[src/rtl/regfile_pkg.sv]
// rtl/regfile_pkg.sv - shared constants and types for the integer register file
//
// Purpose: default sizing, the hardwired-zero register index, and data/address
// typedefs for the default configuration.
// Ports: none (package).
package regfile_pkg;

    localparam int XLEN_DEFAULT  = 32;
    localparam int NREGS_DEFAULT = 32;
    localparam int ZERO_REG      = 0;

    typedef logic [XLEN_DEFAULT-1:0]           xlen_t;
    typedef logic [$clog2(NREGS_DEFAULT)-1:0]  regaddr_t;

endpackage

[src/rtl/regfile_busy_tracker.sv]
// rtl/regfile_busy_tracker.sv - per-register pending-write scoreboard
//
// Purpose: holds one busy bit per architectural register. Issue sets a bit,
// writeback clears it; when both hit the same register in one cycle the issue
// wins, because it names a newer producer than the one being written back.
// Ports:
//   clk, reset           clock, asynchronous active-high reset
//   set_valid, set_addr  issue of a destination register
//   clr_valid, clr_addr  writeback of a register
//   busy                 current busy vector (bit 0 always 0)
//   any_busy             OR of all busy bits
module regfile_busy_tracker
    import regfile_pkg::*;
#(
    parameter int NREGS = NREGS_DEFAULT,
    parameter int AW    = $clog2(NREGS)
) (
    input  logic             clk,
    input  logic             reset,
    input  logic             set_valid,
    input  logic [AW-1:0]    set_addr,
    input  logic             clr_valid,
    input  logic [AW-1:0]    clr_addr,
    output logic [NREGS-1:0] busy,
    output logic             any_busy
);

    logic [NREGS-1:0] busy_q;
    logic [NREGS-1:0] busy_d;

    always_comb begin
        busy_d = busy_q;
        // Clear first so a same-register set overrides it.
        if (clr_valid && (clr_addr != AW'(ZERO_REG))) begin
            busy_d[clr_addr] = 1'b0;
        end
        if (set_valid && (set_addr != AW'(ZERO_REG))) begin
            busy_d[set_addr] = 1'b1;
        end
        busy_d[ZERO_REG] = 1'b0;
    end

    always_ff @(posedge clk or posedge reset) begin
        if (reset) begin
            busy_q <= '0;
        end else begin
            busy_q <= busy_d;
        end
    end

    assign busy     = busy_q;
    assign any_busy = |busy_q;

endmodule

[src/rtl/regfile_scoreboard_module.sv]
// rtl/regfile_scoreboard_module.sv - RV32 integer register file with busy scoreboard
//
// Purpose: NREAD combinational read ports, one synchronous write port, x0
// hardwired to zero, plus a per-register busy scoreboard.
// Optional feature macro: REGFILE_BYPASS_EN (write-to-read forwarding).
// Ports:
//   clk, reset     clock, asynchronous active-high reset
//   rd_addr        packed read addresses, port i at [i*AW +: AW]
//   rd_data        packed read data, port i at [i*XLEN +: XLEN]
//   rd_busy        busy bit of each addressed register
//   we, wr_addr, wr_data             writeback port
//   issue_valid, issue_rd            destination being issued
//   any_busy       OR of all busy bits
module regfile_scoreboard_module
    import regfile_pkg::*;
#(
    parameter int XLEN  = XLEN_DEFAULT,
    parameter int NREGS = NREGS_DEFAULT,
    parameter int NREAD = 2,
    parameter int AW    = $clog2(NREGS)
) (
    input  logic                  clk,
    input  logic                  reset,
    input  logic [NREAD*AW-1:0]   rd_addr,
    output logic [NREAD*XLEN-1:0] rd_data,
    output logic [NREAD-1:0]      rd_busy,
    input  logic                  we,
    input  logic [AW-1:0]         wr_addr,
    input  logic [XLEN-1:0]       wr_data,
    input  logic                  issue_valid,
    input  logic [AW-1:0]         issue_rd,
    output logic                  any_busy
);

    logic [XLEN-1:0]  regs_q [NREGS];
    logic [XLEN-1:0]  regs_d [NREGS];
    logic [NREGS-1:0] busy_vec;
    logic             wr_hit;

    assign wr_hit = we && (wr_addr != AW'(ZERO_REG));

    always_comb begin
        regs_d = regs_q;
        if (wr_hit) begin
            regs_d[wr_addr] = wr_data;
        end
        // Keeping x0 stored as zero lets the read mux skip an address compare.
        regs_d[ZERO_REG] = '0;
    end

    always_ff @(posedge clk or posedge reset) begin
        if (reset) begin
            for (int r = 0; r < NREGS; r++) begin
                regs_q[r] <= '0;
            end
        end else begin
            regs_q <= regs_d;
        end
    end

    regfile_busy_tracker #(
        .NREGS (NREGS),
        .AW    (AW)
    ) u_busy (
        .clk       (clk),
        .reset     (reset),
        .set_valid (issue_valid),
        .set_addr  (issue_rd),
        .clr_valid (we),
        .clr_addr  (wr_addr),
        .busy      (busy_vec),
        .any_busy  (any_busy)
    );

    for (genvar g = 0; g < NREAD; g++) begin : g_rd
        logic [AW-1:0] addr;
        assign addr = rd_addr[g*AW +: AW];
`ifdef REGFILE_BYPASS_EN
        logic fwd;
        assign fwd = wr_hit && (addr == wr_addr);
        assign rd_data[g*XLEN +: XLEN] = fwd ? wr_data : regs_q[addr];
        // A same-cycle issue to the written register leaves it busy after the edge.
        assign rd_busy[g] = fwd ? (issue_valid && (issue_rd == wr_addr)) : busy_vec[addr];
`else
        assign rd_data[g*XLEN +: XLEN] = regs_q[addr];
        assign rd_busy[g]              = busy_vec[addr];
`endif
    end

endmodule

[config.mk]
export PLATFORM = ihp-sg13g2
export DESIGN_NAME = regfile_scoreboard_module
export DESIGN_NICKNAME = d
export VERILOG_FILES = /design/src/rtl/regfile_pkg.sv /design/src/rtl/regfile_busy_tracker.sv /design/src/rtl/regfile_scoreboard_module.sv
export SDC_FILE = /design/constraint.sdc
export NUM_CORES = 2
export LEC_CHECK = 0
export BUFFER_PORTS_ARGS = -buffer_cell sg13g2_buf_4
export CAP_MARGIN = 20
export CELL_PAD_IN_SITES_DETAIL_PLACEMENT = 1
export CELL_PAD_IN_SITES_GLOBAL_PLACEMENT = 1
export CORE_AREA = 20 20 498 501
export DETAILED_ROUTE_END_ITERATION = 7
export DIE_AREA = 0 0 518 521
export PLACE_DENSITY_LB_ADDON = 0.1
export SLEW_MARGIN = 30
export SYNTH_ARGS = -nofsm -noshare
export SYNTH_HDL_FRONTEND = slang
export SYNTH_SLANG_ARGS = --single-unit
[constraint.sdc]
create_clock -name clk -period 24.3 [get_ports clk]
set_input_delay 1.215 -clock clk [delete_from_list [all_inputs] [get_ports clk]]
set_output_delay 1.215 -clock clk [all_outputs]
set_load 0.05 [all_outputs]
[ihp-sg13g2_excerpts/config.mk]
# Excerpt of ihp-sg13g2/config.mk
# The design's config.mk overrides what is set with ?=.
export DONT_USE_CELLS += \
sg13g2_lgcp_1 \
sg13g2_sighold \
sg13g2_slgcp_1 \
sg13g2_dfrbp_2
export CORE_MARGIN ?= 17.5
export PLACE_DENSITY ?= 0.65
export MIN_ROUTING_LAYER    ?= Metal2
export MAX_ROUTING_LAYER    ?= Metal5
[ihp-sg13g2_excerpts/tech.lef]
# Excerpt of ihp-sg13g2/lef/sg13g2_tech.lef
LAYER Metal2
  TYPE ROUTING ;
  DIRECTION VERTICAL ;
  PITCH 0.48 ;
  WIDTH 0.20 ;
END Metal2
LAYER Metal3
  TYPE ROUTING ;
  DIRECTION HORIZONTAL ;
  PITCH 0.42 ;
  WIDTH 0.20 ;
END Metal3
LAYER Metal4
  TYPE ROUTING ;
  DIRECTION VERTICAL ;
  PITCH 0.48 ;
  WIDTH 0.20 ;
END Metal4
LAYER Metal5
  TYPE ROUTING ;
  DIRECTION HORIZONTAL ;
  PITCH 0.42 ;
  WIDTH 0.20 ;
END Metal5
# Excerpt of ihp-sg13g2/lef/sg13g2_stdcell.lef
SITE CoreSite
  CLASS CORE ;
  SIZE 0.48 BY 3.78 ;
END CoreSite
[ihp-sg13g2_excerpts/setRC.tcl]
# Excerpt of ihp-sg13g2/setRC.tcl
# Resistance in kohm and capacitance in pF, per um of wire. Final timing uses extracted values instead.
set_layer_rc -layer Metal2 -resistance 2.53519E-03 -capacitance 1.69121E-04
set_layer_rc -layer Metal3 -resistance 1.54329E-03 -capacitance 1.82832E-04
set_layer_rc -layer Metal4 -resistance 6.31424E-04 -capacitance 1.66454E-04
set_layer_rc -layer Metal5 -resistance 6.84051E-04 -capacitance 8.57431E-05
set_wire_rc -signal -resistance 2.07259E-03 -capacitance 1.73072E-04
set_wire_rc -clock -resistance 2.48603E-03 -capacitance 1.44812E-04
[ihp-sg13g2_excerpts/cells.lib]
/* Parts of the Liberty data used for synthesis and timing (excerpt, values as in the source).
   Cells: for some kinds of gate, the type with the most total area after synthesis. Some cells of
   the worst setup path after synthesis are included. Delay tables are given for some arcs of that
   path, cut to the rows and columns near its slews and loads. Of an arc's conditions, only those
   that set its delay on the path are kept. Other cells, attributes and tables are omitted. */
/* ihp-sg13g2/lib/sg13g2_stdcell_typ_1p20V_25C.lib */
library (sg13g2_stdcell_typ_1p20V_25C) {
  delay_model : table_lookup;
  capacitive_load_unit (1,pf);
  leakage_power_unit : "1pW";
  time_unit : "1ns";
  voltage_unit : "1V";
  input_threshold_pct_fall : 50;
  input_threshold_pct_rise : 50;
  nom_temperature : 25;
  nom_voltage : 1.2;
  output_threshold_pct_fall : 50;
  output_threshold_pct_rise : 50;
  slew_lower_threshold_pct_fall : 20;
  slew_lower_threshold_pct_rise : 20;
  slew_upper_threshold_pct_fall : 80;
  slew_upper_threshold_pct_rise : 80;
  operating_conditions (sg13g2_stdcell_typ_1p20V_25C) {
    process : 1;
    temperature : 25;
    voltage : 1.2;
  }
  lu_table_template (TIMING_DELAY_7x7ds1) {
    variable_1 : input_net_transition;
    variable_2 : total_output_net_capacitance;
  }
  cell (sg13g2_a22oi_1) {
    area : 10.8486;
    cell_leakage_power : 138.865;
    pin (Y) {
      direction : "output";
      function : "!((A1*A2)+(B1*B2))";
      timing () {
        related_pin : "B1";
        timing_sense : negative_unate;
        timing_type : combinational;
        when : "(A1 * !A2)";
        cell_rise (TIMING_DELAY_7x7ds1) {
          index_1 ("0.0186, 0.0966");
          index_2 ("0.001, 0.0234");
          values ( \
            "0.0570122, 0.189285", \
            "0.0875936, 0.225227" \
          );
        }
      }
    }
    pin (A1) {
      direction : "input";
      capacitance : 0.00310361;
    }
    pin (A2) {
      direction : "input";
      capacitance : 0.00309569;
    }
    pin (B1) {
      direction : "input";
      capacitance : 0.00303787;
    }
    pin (B2) {
      direction : "input";
      capacitance : 0.00301539;
    }
  }
  cell (sg13g2_buf_8) {
    area : 23.5872;
    cell_leakage_power : 692.69;
    pin (X) {
      direction : "output";
      function : "A";
      timing () {
        related_pin : "A";
        timing_sense : positive_unate;
        timing_type : combinational;
        cell_rise (TIMING_DELAY_7x7ds1) {
          index_1 ("0.0186, 0.0966");
          index_2 ("0.001, 0.1872, 0.312");
          values ( \
            "0.0558704, 0.128711, 0.172578", \
            "0.0936785, 0.167695, 0.211413" \
          );
        }
      }
    }
    pin (A) {
      direction : "input";
      capacitance : 0.00856578;
    }
  }
  cell (sg13g2_dfrbpq_1) {
    area : 48.9888;
    cell_leakage_power : 510.516;
    pin (Q) {
      direction : "output";
      function : "IQ";
    }
    pin (CLK) {
      direction : "input";
      capacitance : 0.00276968;
    }
    pin (D) {
      direction : "input";
      capacitance : 0.00141962;
    }
    pin (RESET_B) {
      direction : "input";
      capacitance : 0.00508666;
    }
    ff (IQ,IQN) {
      clear : "RESET_B'";
      clocked_on : "CLK";
      next_state : "D";
    }
  }
  cell (sg13g2_mux2_1) {
    area : 18.144;
    cell_leakage_power : 246.339;
    pin (X) {
      direction : "output";
      function : "(!S*A0)+(S*A1)";
      timing () {
        related_pin : "A1";
        timing_sense : positive_unate;
        timing_type : combinational;
        cell_fall (TIMING_DELAY_7x7ds1) {
          index_1 ("0.0186, 0.0966");
          index_2 ("0.001, 0.0234, 0.039");
          values ( \
            "0.0969935, 0.171768, 0.209285", \
            "0.128675, 0.204437, 0.242149" \
          );
        }
      }
    }
    pin (A0) {
      direction : "input";
      capacitance : 0.00278055;
    }
    pin (A1) {
      direction : "input";
      capacitance : 0.00288461;
    }
    pin (S) {
      direction : "input";
      capacitance : 0.00505031;
    }
  }
  cell (sg13g2_mux4_1) {
    area : 38.1024;
    pin (X) {
      direction : "output";
      function : "(A0*(!S0*!S1))+(A1*(S0*!S1))+(A2*(!S0*S1))+(A3*(S0*S1))";
      timing () {
        related_pin : "S0";
        timing_sense : negative_unate;
        timing_type : combinational;
        when : "(A2 * !A3 * S1)";
        cell_fall (TIMING_DELAY_7x7ds1) {
          index_1 ("0.0186, 0.0966, 0.174");
          index_2 ("0.001, 0.0234");
          values ( \
            "0.194835, 0.275779", \
            "0.234428, 0.315231", \
            "0.259685, 0.3404" \
          );
        }
      }
    }
    pin (A0) {
      direction : "input";
      capacitance : 0.0027824;
    }
    pin (A1) {
      direction : "input";
      capacitance : 0.00275974;
    }
    pin (A2) {
      direction : "input";
      capacitance : 0.00278105;
    }
    pin (A3) {
      direction : "input";
      capacitance : 0.00284281;
    }
    pin (S0) {
      direction : "input";
      capacitance : 0.00824878;
    }
    pin (S1) {
      direction : "input";
      capacitance : 0.00501805;
    }
  }
  cell (sg13g2_nand3_1) {
    area : 9.072;
    pin (Y) {
      direction : "output";
      function : "!(A*B*C)";
      timing () {
        related_pin : "C";
        timing_sense : negative_unate;
        timing_type : combinational;
        cell_fall (TIMING_DELAY_7x7ds1) {
          index_1 ("0.0186, 0.0966, 0.174");
          index_2 ("0.039, 0.0648");
          values ( \
            "0.285443, 0.439264", \
            "0.317191, 0.471129", \
            "0.344842, 0.499122" \
          );
        }
      }
    }
    pin (A) {
      direction : "input";
      capacitance : 0.00287977;
    }
    pin (B) {
      direction : "input";
      capacitance : 0.00300949;
    }
    pin (C) {
      direction : "input";
      capacitance : 0.00297917;
    }
  }
}
# ---- Cells and area after synthesis, for the excerpt's cell types
# lib_cell n area_um2
set synth_cells_by_type {}
lappend synth_cells_by_type {dfrbpq_1 1023 50115.5}
lappend synth_cells_by_type {mux2_1 1201 21790.9}
lappend synth_cells_by_type {mux4_1 442 16841.3}
lappend synth_cells_by_type {buf_8 167 3939.1}
lappend synth_cells_by_type {a22oi_1 123 1334.4}
lappend synth_cells_by_type {nand3_1 8 72.6}
lappend synth_cells_by_type {{types not in the excerpt (27)} 950 10204.2}
lappend synth_cells_by_type {{all cells} 3914 104297.9}

# ---- Worst setup path after synthesis, arc by arc
# Ideal clock, no wire load.
dict set report synth_launch {
  kind {input port to output port}
  port_arrival_ns 1.2150
}
# lib_cell arc edges input_transition_ns fanout load_pF arc_delay_ns
set synth_path_arcs {}
lappend synth_path_arcs {buf_8 A->X rise->rise 0.0000 8 0.0565 0.0685}
lappend synth_path_arcs {buf_8 A->X rise->rise 0.0405 8 0.0719 0.0944}
lappend synth_path_arcs {buf_8 A->X rise->rise 0.0494 10 0.0936 0.1072}
lappend synth_path_arcs {mux4_1 S0->X rise->fall 0.0600 1 0.0028 0.2225}
lappend synth_path_arcs {mux2_1 A1->X fall->fall 0.0381 1 0.0029 0.1113}
lappend synth_path_arcs {a22oi_1 B1->Y fall->rise 0.0354 1 0.0031 0.0761}
lappend synth_path_arcs {nand3_1 C->Y rise->fall 0.0686 1 0.0500 0.3714}
dict set report synth_capture {
  t_arrival_ns 2.2664
  required_time_ns 23.0850
  slack_ns 20.8186
}

==> summary.md <==
| Metric | Value |
|---|---|
| Status | finished with violations |
| Failing checks | fanout limit |
| Startpoint types | input port |
| Fin Setup TNS | 0 ns |
| CTS Hold Buffers Added | 0 |
| Core area | 227,500 um2 |
| Residual DRC | 0 |
| Worst-path clk slew | about 0.030 ns |
| N_diodes | 0 |
| Pwr Density | ~47 nW/um2 |
| Share of cells above drive strength 1 | around 7.7% |
| CTS buffer count | about 180 |
| Least-Margin Pin Slew | 1.170 ns |
| Max Transition Viols Final | 0 |
| # Max-Cap Violations | 0 |
| Rows | 126 |
| DP Cell Count | ~4,200 |
| Yosys warns | 1 |
| Max frequency | ~180 MHz |
| Die area | 269,900 um2 |
| Vias post-DR | 37,040 |
| GRT Total Usage | approximately an eighth |
| CTS resizes | 0 |
| Register bit count reported by yosys | 1,023 |
| Vias in the first global route | 39,990 |
| DRT Pass-1 Iters | 5 |
| First-pass GRT wire length | between 300,000 and 400,000 um |
| Max_slew headroom | 53.35% |
| Hold Crit Class | reg -> reg |
| Post-DRT Antenna Nets | 0 |
| Setup bufs post-CTS | 0 |
| DR vias/cell | ~8.4 |
| Routed wire length | between 200,000 and 300,000 um |
| Skew-Pair Late Insertion Delay | ~0.41 ns |
| Antenna violations before repair | 2 |
| Crit-path max FO | 8 |
| Syn_area_per_cell | 26.65 um2 |
| Final Hold Fails | 0 |
| CTS tree | done |
| Simple-gate share of the synthesized area | between 2 and 3% |
| Largest family of logic cells by synthesized area | multiplexers |
| Worst-case clock buffer depth | 4 |
| HPWL after DPL | ~200,000 um |
| Clock root buffer | buf_16 |
| Layout area overhead | 6.509% |
| Die W | roughly 520 um |
| Crit end category | primary output |
| # nets final | about 4,500 |
| Drt wl/cell | 62.14 um |
| Initial DRC Count | 1,935 |
| Hold Slack | between 0.3 and 0.4 ns |
| Synth unique cells | 33 |
| Peak supply drop | between 0.8 and 0.9 mV |
| RSZ-0062 raised after global routing | false |
| CP Class | in -> out |
| CP dominant cell by count | buf_1 |
| Non-Filler Instances | about 4,400 |
| Die height | around 520 um |
| GP Congestion | just under 0.5 |
| Final worst path period share | a little under a quarter |
| Worst EP required | 23.08 ns |
| Synth Cell Area | around 100,000 um2 |
| Syn nets | about 4,000 |
| Tmin final | 5.501 ns |
| Clock skew | 0 ns |
| # setup viols final | 0 |
| XOR/XNOR Fraction of Synth Area | 0% |
| Crit-path max cell delay | roughly 0.36 ns |
| Total leakage power | 7838 nW |
| H-Tree Level Count | 5 |
| Compound-Gate Fraction of Synth Area | roughly 4.2% |
| CP arrival | around 4.3 ns |
| Sequential area share after synthesis | 48.05% |
| Number of port buffers | roughly 120 |
| Post-synthesis mux area share | approximately 37% |
| CTS Sinks | approximately 1,000 |
| Starting density of the core | ~46% |
| Largest net degree at the start of global routing | 17 |
| CP max-delay cell | buf_1 |
| # IOs | approximately 120 |
| Max-fanout violation count | 1 |
| Grt ovf | 0 |
| Synth Instances | ~4,000 |
| Tapcells | 0 |
| Worst-path cell chain | buf_4 -> buf_1 -> buf_1 -> buf_1 -> buf_1 -> buf_1 -> buf_1 -> buf_1 -> mux4_1 -> a22oi_1 -> nand2_1 -> a21o_1 -> buf_4 |
## path summary, 6_finish.rpt
check | startpoint | to | slack, ns | cells past startpoint
worst min register to register | u_busy.busy[4] | u_busy.busy[4] | 0.31 | 2
min in group asynchronous | reset | regs_q[6] | 1.25 | 2
worst min-delay path | u_busy.busy[4] | u_busy.busy[4] | 0.31 | 2
worst max register to register | u_busy.busy[27] | u_busy.busy[27] | 23.79 | 2
worst max-delay path | rd_addr[5] | rd_data[51] | 18.80 | 13
max in group asynchronous | reset | regs_q[618] | 21.03 | 10
## stage by stage
stage	total power (W)	util, %	setup slack (ns)	cell area [um2]
3_3_place_gp	0.003576	45.31	18.88	103100
4_1_cts	0.005206	48.84	18.80	111100
6_report	0.005218	48.84	18.80	111100
2_1_floorplan	0.003556	-	5.752	104300
5_1_grt	0.005350	48.84	18.64	111100
3_5_place_dp	0.003607	45.31	18.82	103100
## cell families (layout without fill, tap and decap cells)
kind of cell / after synthesis / in the layout
buf+inv: 526 / 1035
simple gates: 331 / 331
flops: 1023 / 1023
mux: 1643 / 1643
compound gates: 391 / 391
## cell type report
type                       instances  area (um2)
fill                           12920      116400
sequential                      1023       50120
multi-input combinational       2365       45880
clock buffer                     177        8029
timing repair buffer             834        6938
inverter                          23       127.0
clock inverter                     1       5.443
## synthesized netlist by cell type (all sizes together)
| master | count | area [um2] |
|---|---|---|
| nor2b | 41 | 397.4 |
| nand2 | 97 | 711.2 |
| nand3b | 4 | 50.80 |
| dfrbpq | 1023 | 50120 |
| nand2b | 49 | 450.0 |
| inv | 23 | 127.0 |
| a21o | 17 | 215.9 |
| o21ai | 122 | 1107 |
| buf | 503 | 8183 |
| a21oi | 44 | 448.2 |
| or4 | 1 | 14.52 |
| mux2 | 1201 | 21790 |
| mux4 | 442 | 16840 |
| nor4 | 11 | 163.3 |
| or2 | 28 | 254.0 |
| nor3 | 10 | 90.72 |
| and2 | 18 | 163.3 |
| a22oi | 123 | 1334 |
| nand3 | 8 | 72.58 |
| nor2 | 61 | 500.8 |
| nand4 | 3 | 32.66 |
| a221oi | 85 | 1234 |
## registers in the layout (all words and copies together) (netlist names)
name	flops
u_busy.busy	31
regs_q	992
## cells in the final DEF, fill, tap and decap left out
master,count
nand4_1,3
nand2_2,2
mux2_1,1201
mux4_1,442
nand2_1,95
nand2b_1,48
nor2b_2,7
dfrbpq_1,1023
nor4_2,4
a221oi_1,85
nand2b_2,1
nor2_1,45
buf_16,177
buf_4,122
a22oi_1,123
inv_1,23
nand3_1,8
nand3b_1,4
or2_1,28
nor3_1,10
nor2_2,16
or4_1,1
inv_2,1
nor2b_1,34
o21ai_1,122
and2_1,18
a21oi_1,35
nor4_1,7
buf_1,712
a21o_1,17
a21oi_2,9
## metal layers
layer	routed length, um	vias to the layer above	global-route usage (%)
Metal1	-	17150	-
Metal2	139700	19140	29.83
Metal3	129300	743	21.83
Metal4	5564	10	0.2112
Metal5	281	-	0.04521
## power by group
part / total (W) / switching [W] / internal (W)
registers: 0.00289 / 0.000181 / 0.00271
clock network: 0.00161 / 0.000547 / 0.00106
logic: 0.000713 / 0.000301 / 0.000411
total: 0.00522 / 0.00103 / 0.00418
## critical path: cells and delay by family
kind | cells | cell delay [ns]
AOI/OAI and AO/OA | 2 | 0.26
muxes | 1 | 0.30
and+or+nand+nor | 1 | 0.16
buffers and inverters | 9 | 2.35
(Power assumes the default switching activity.)
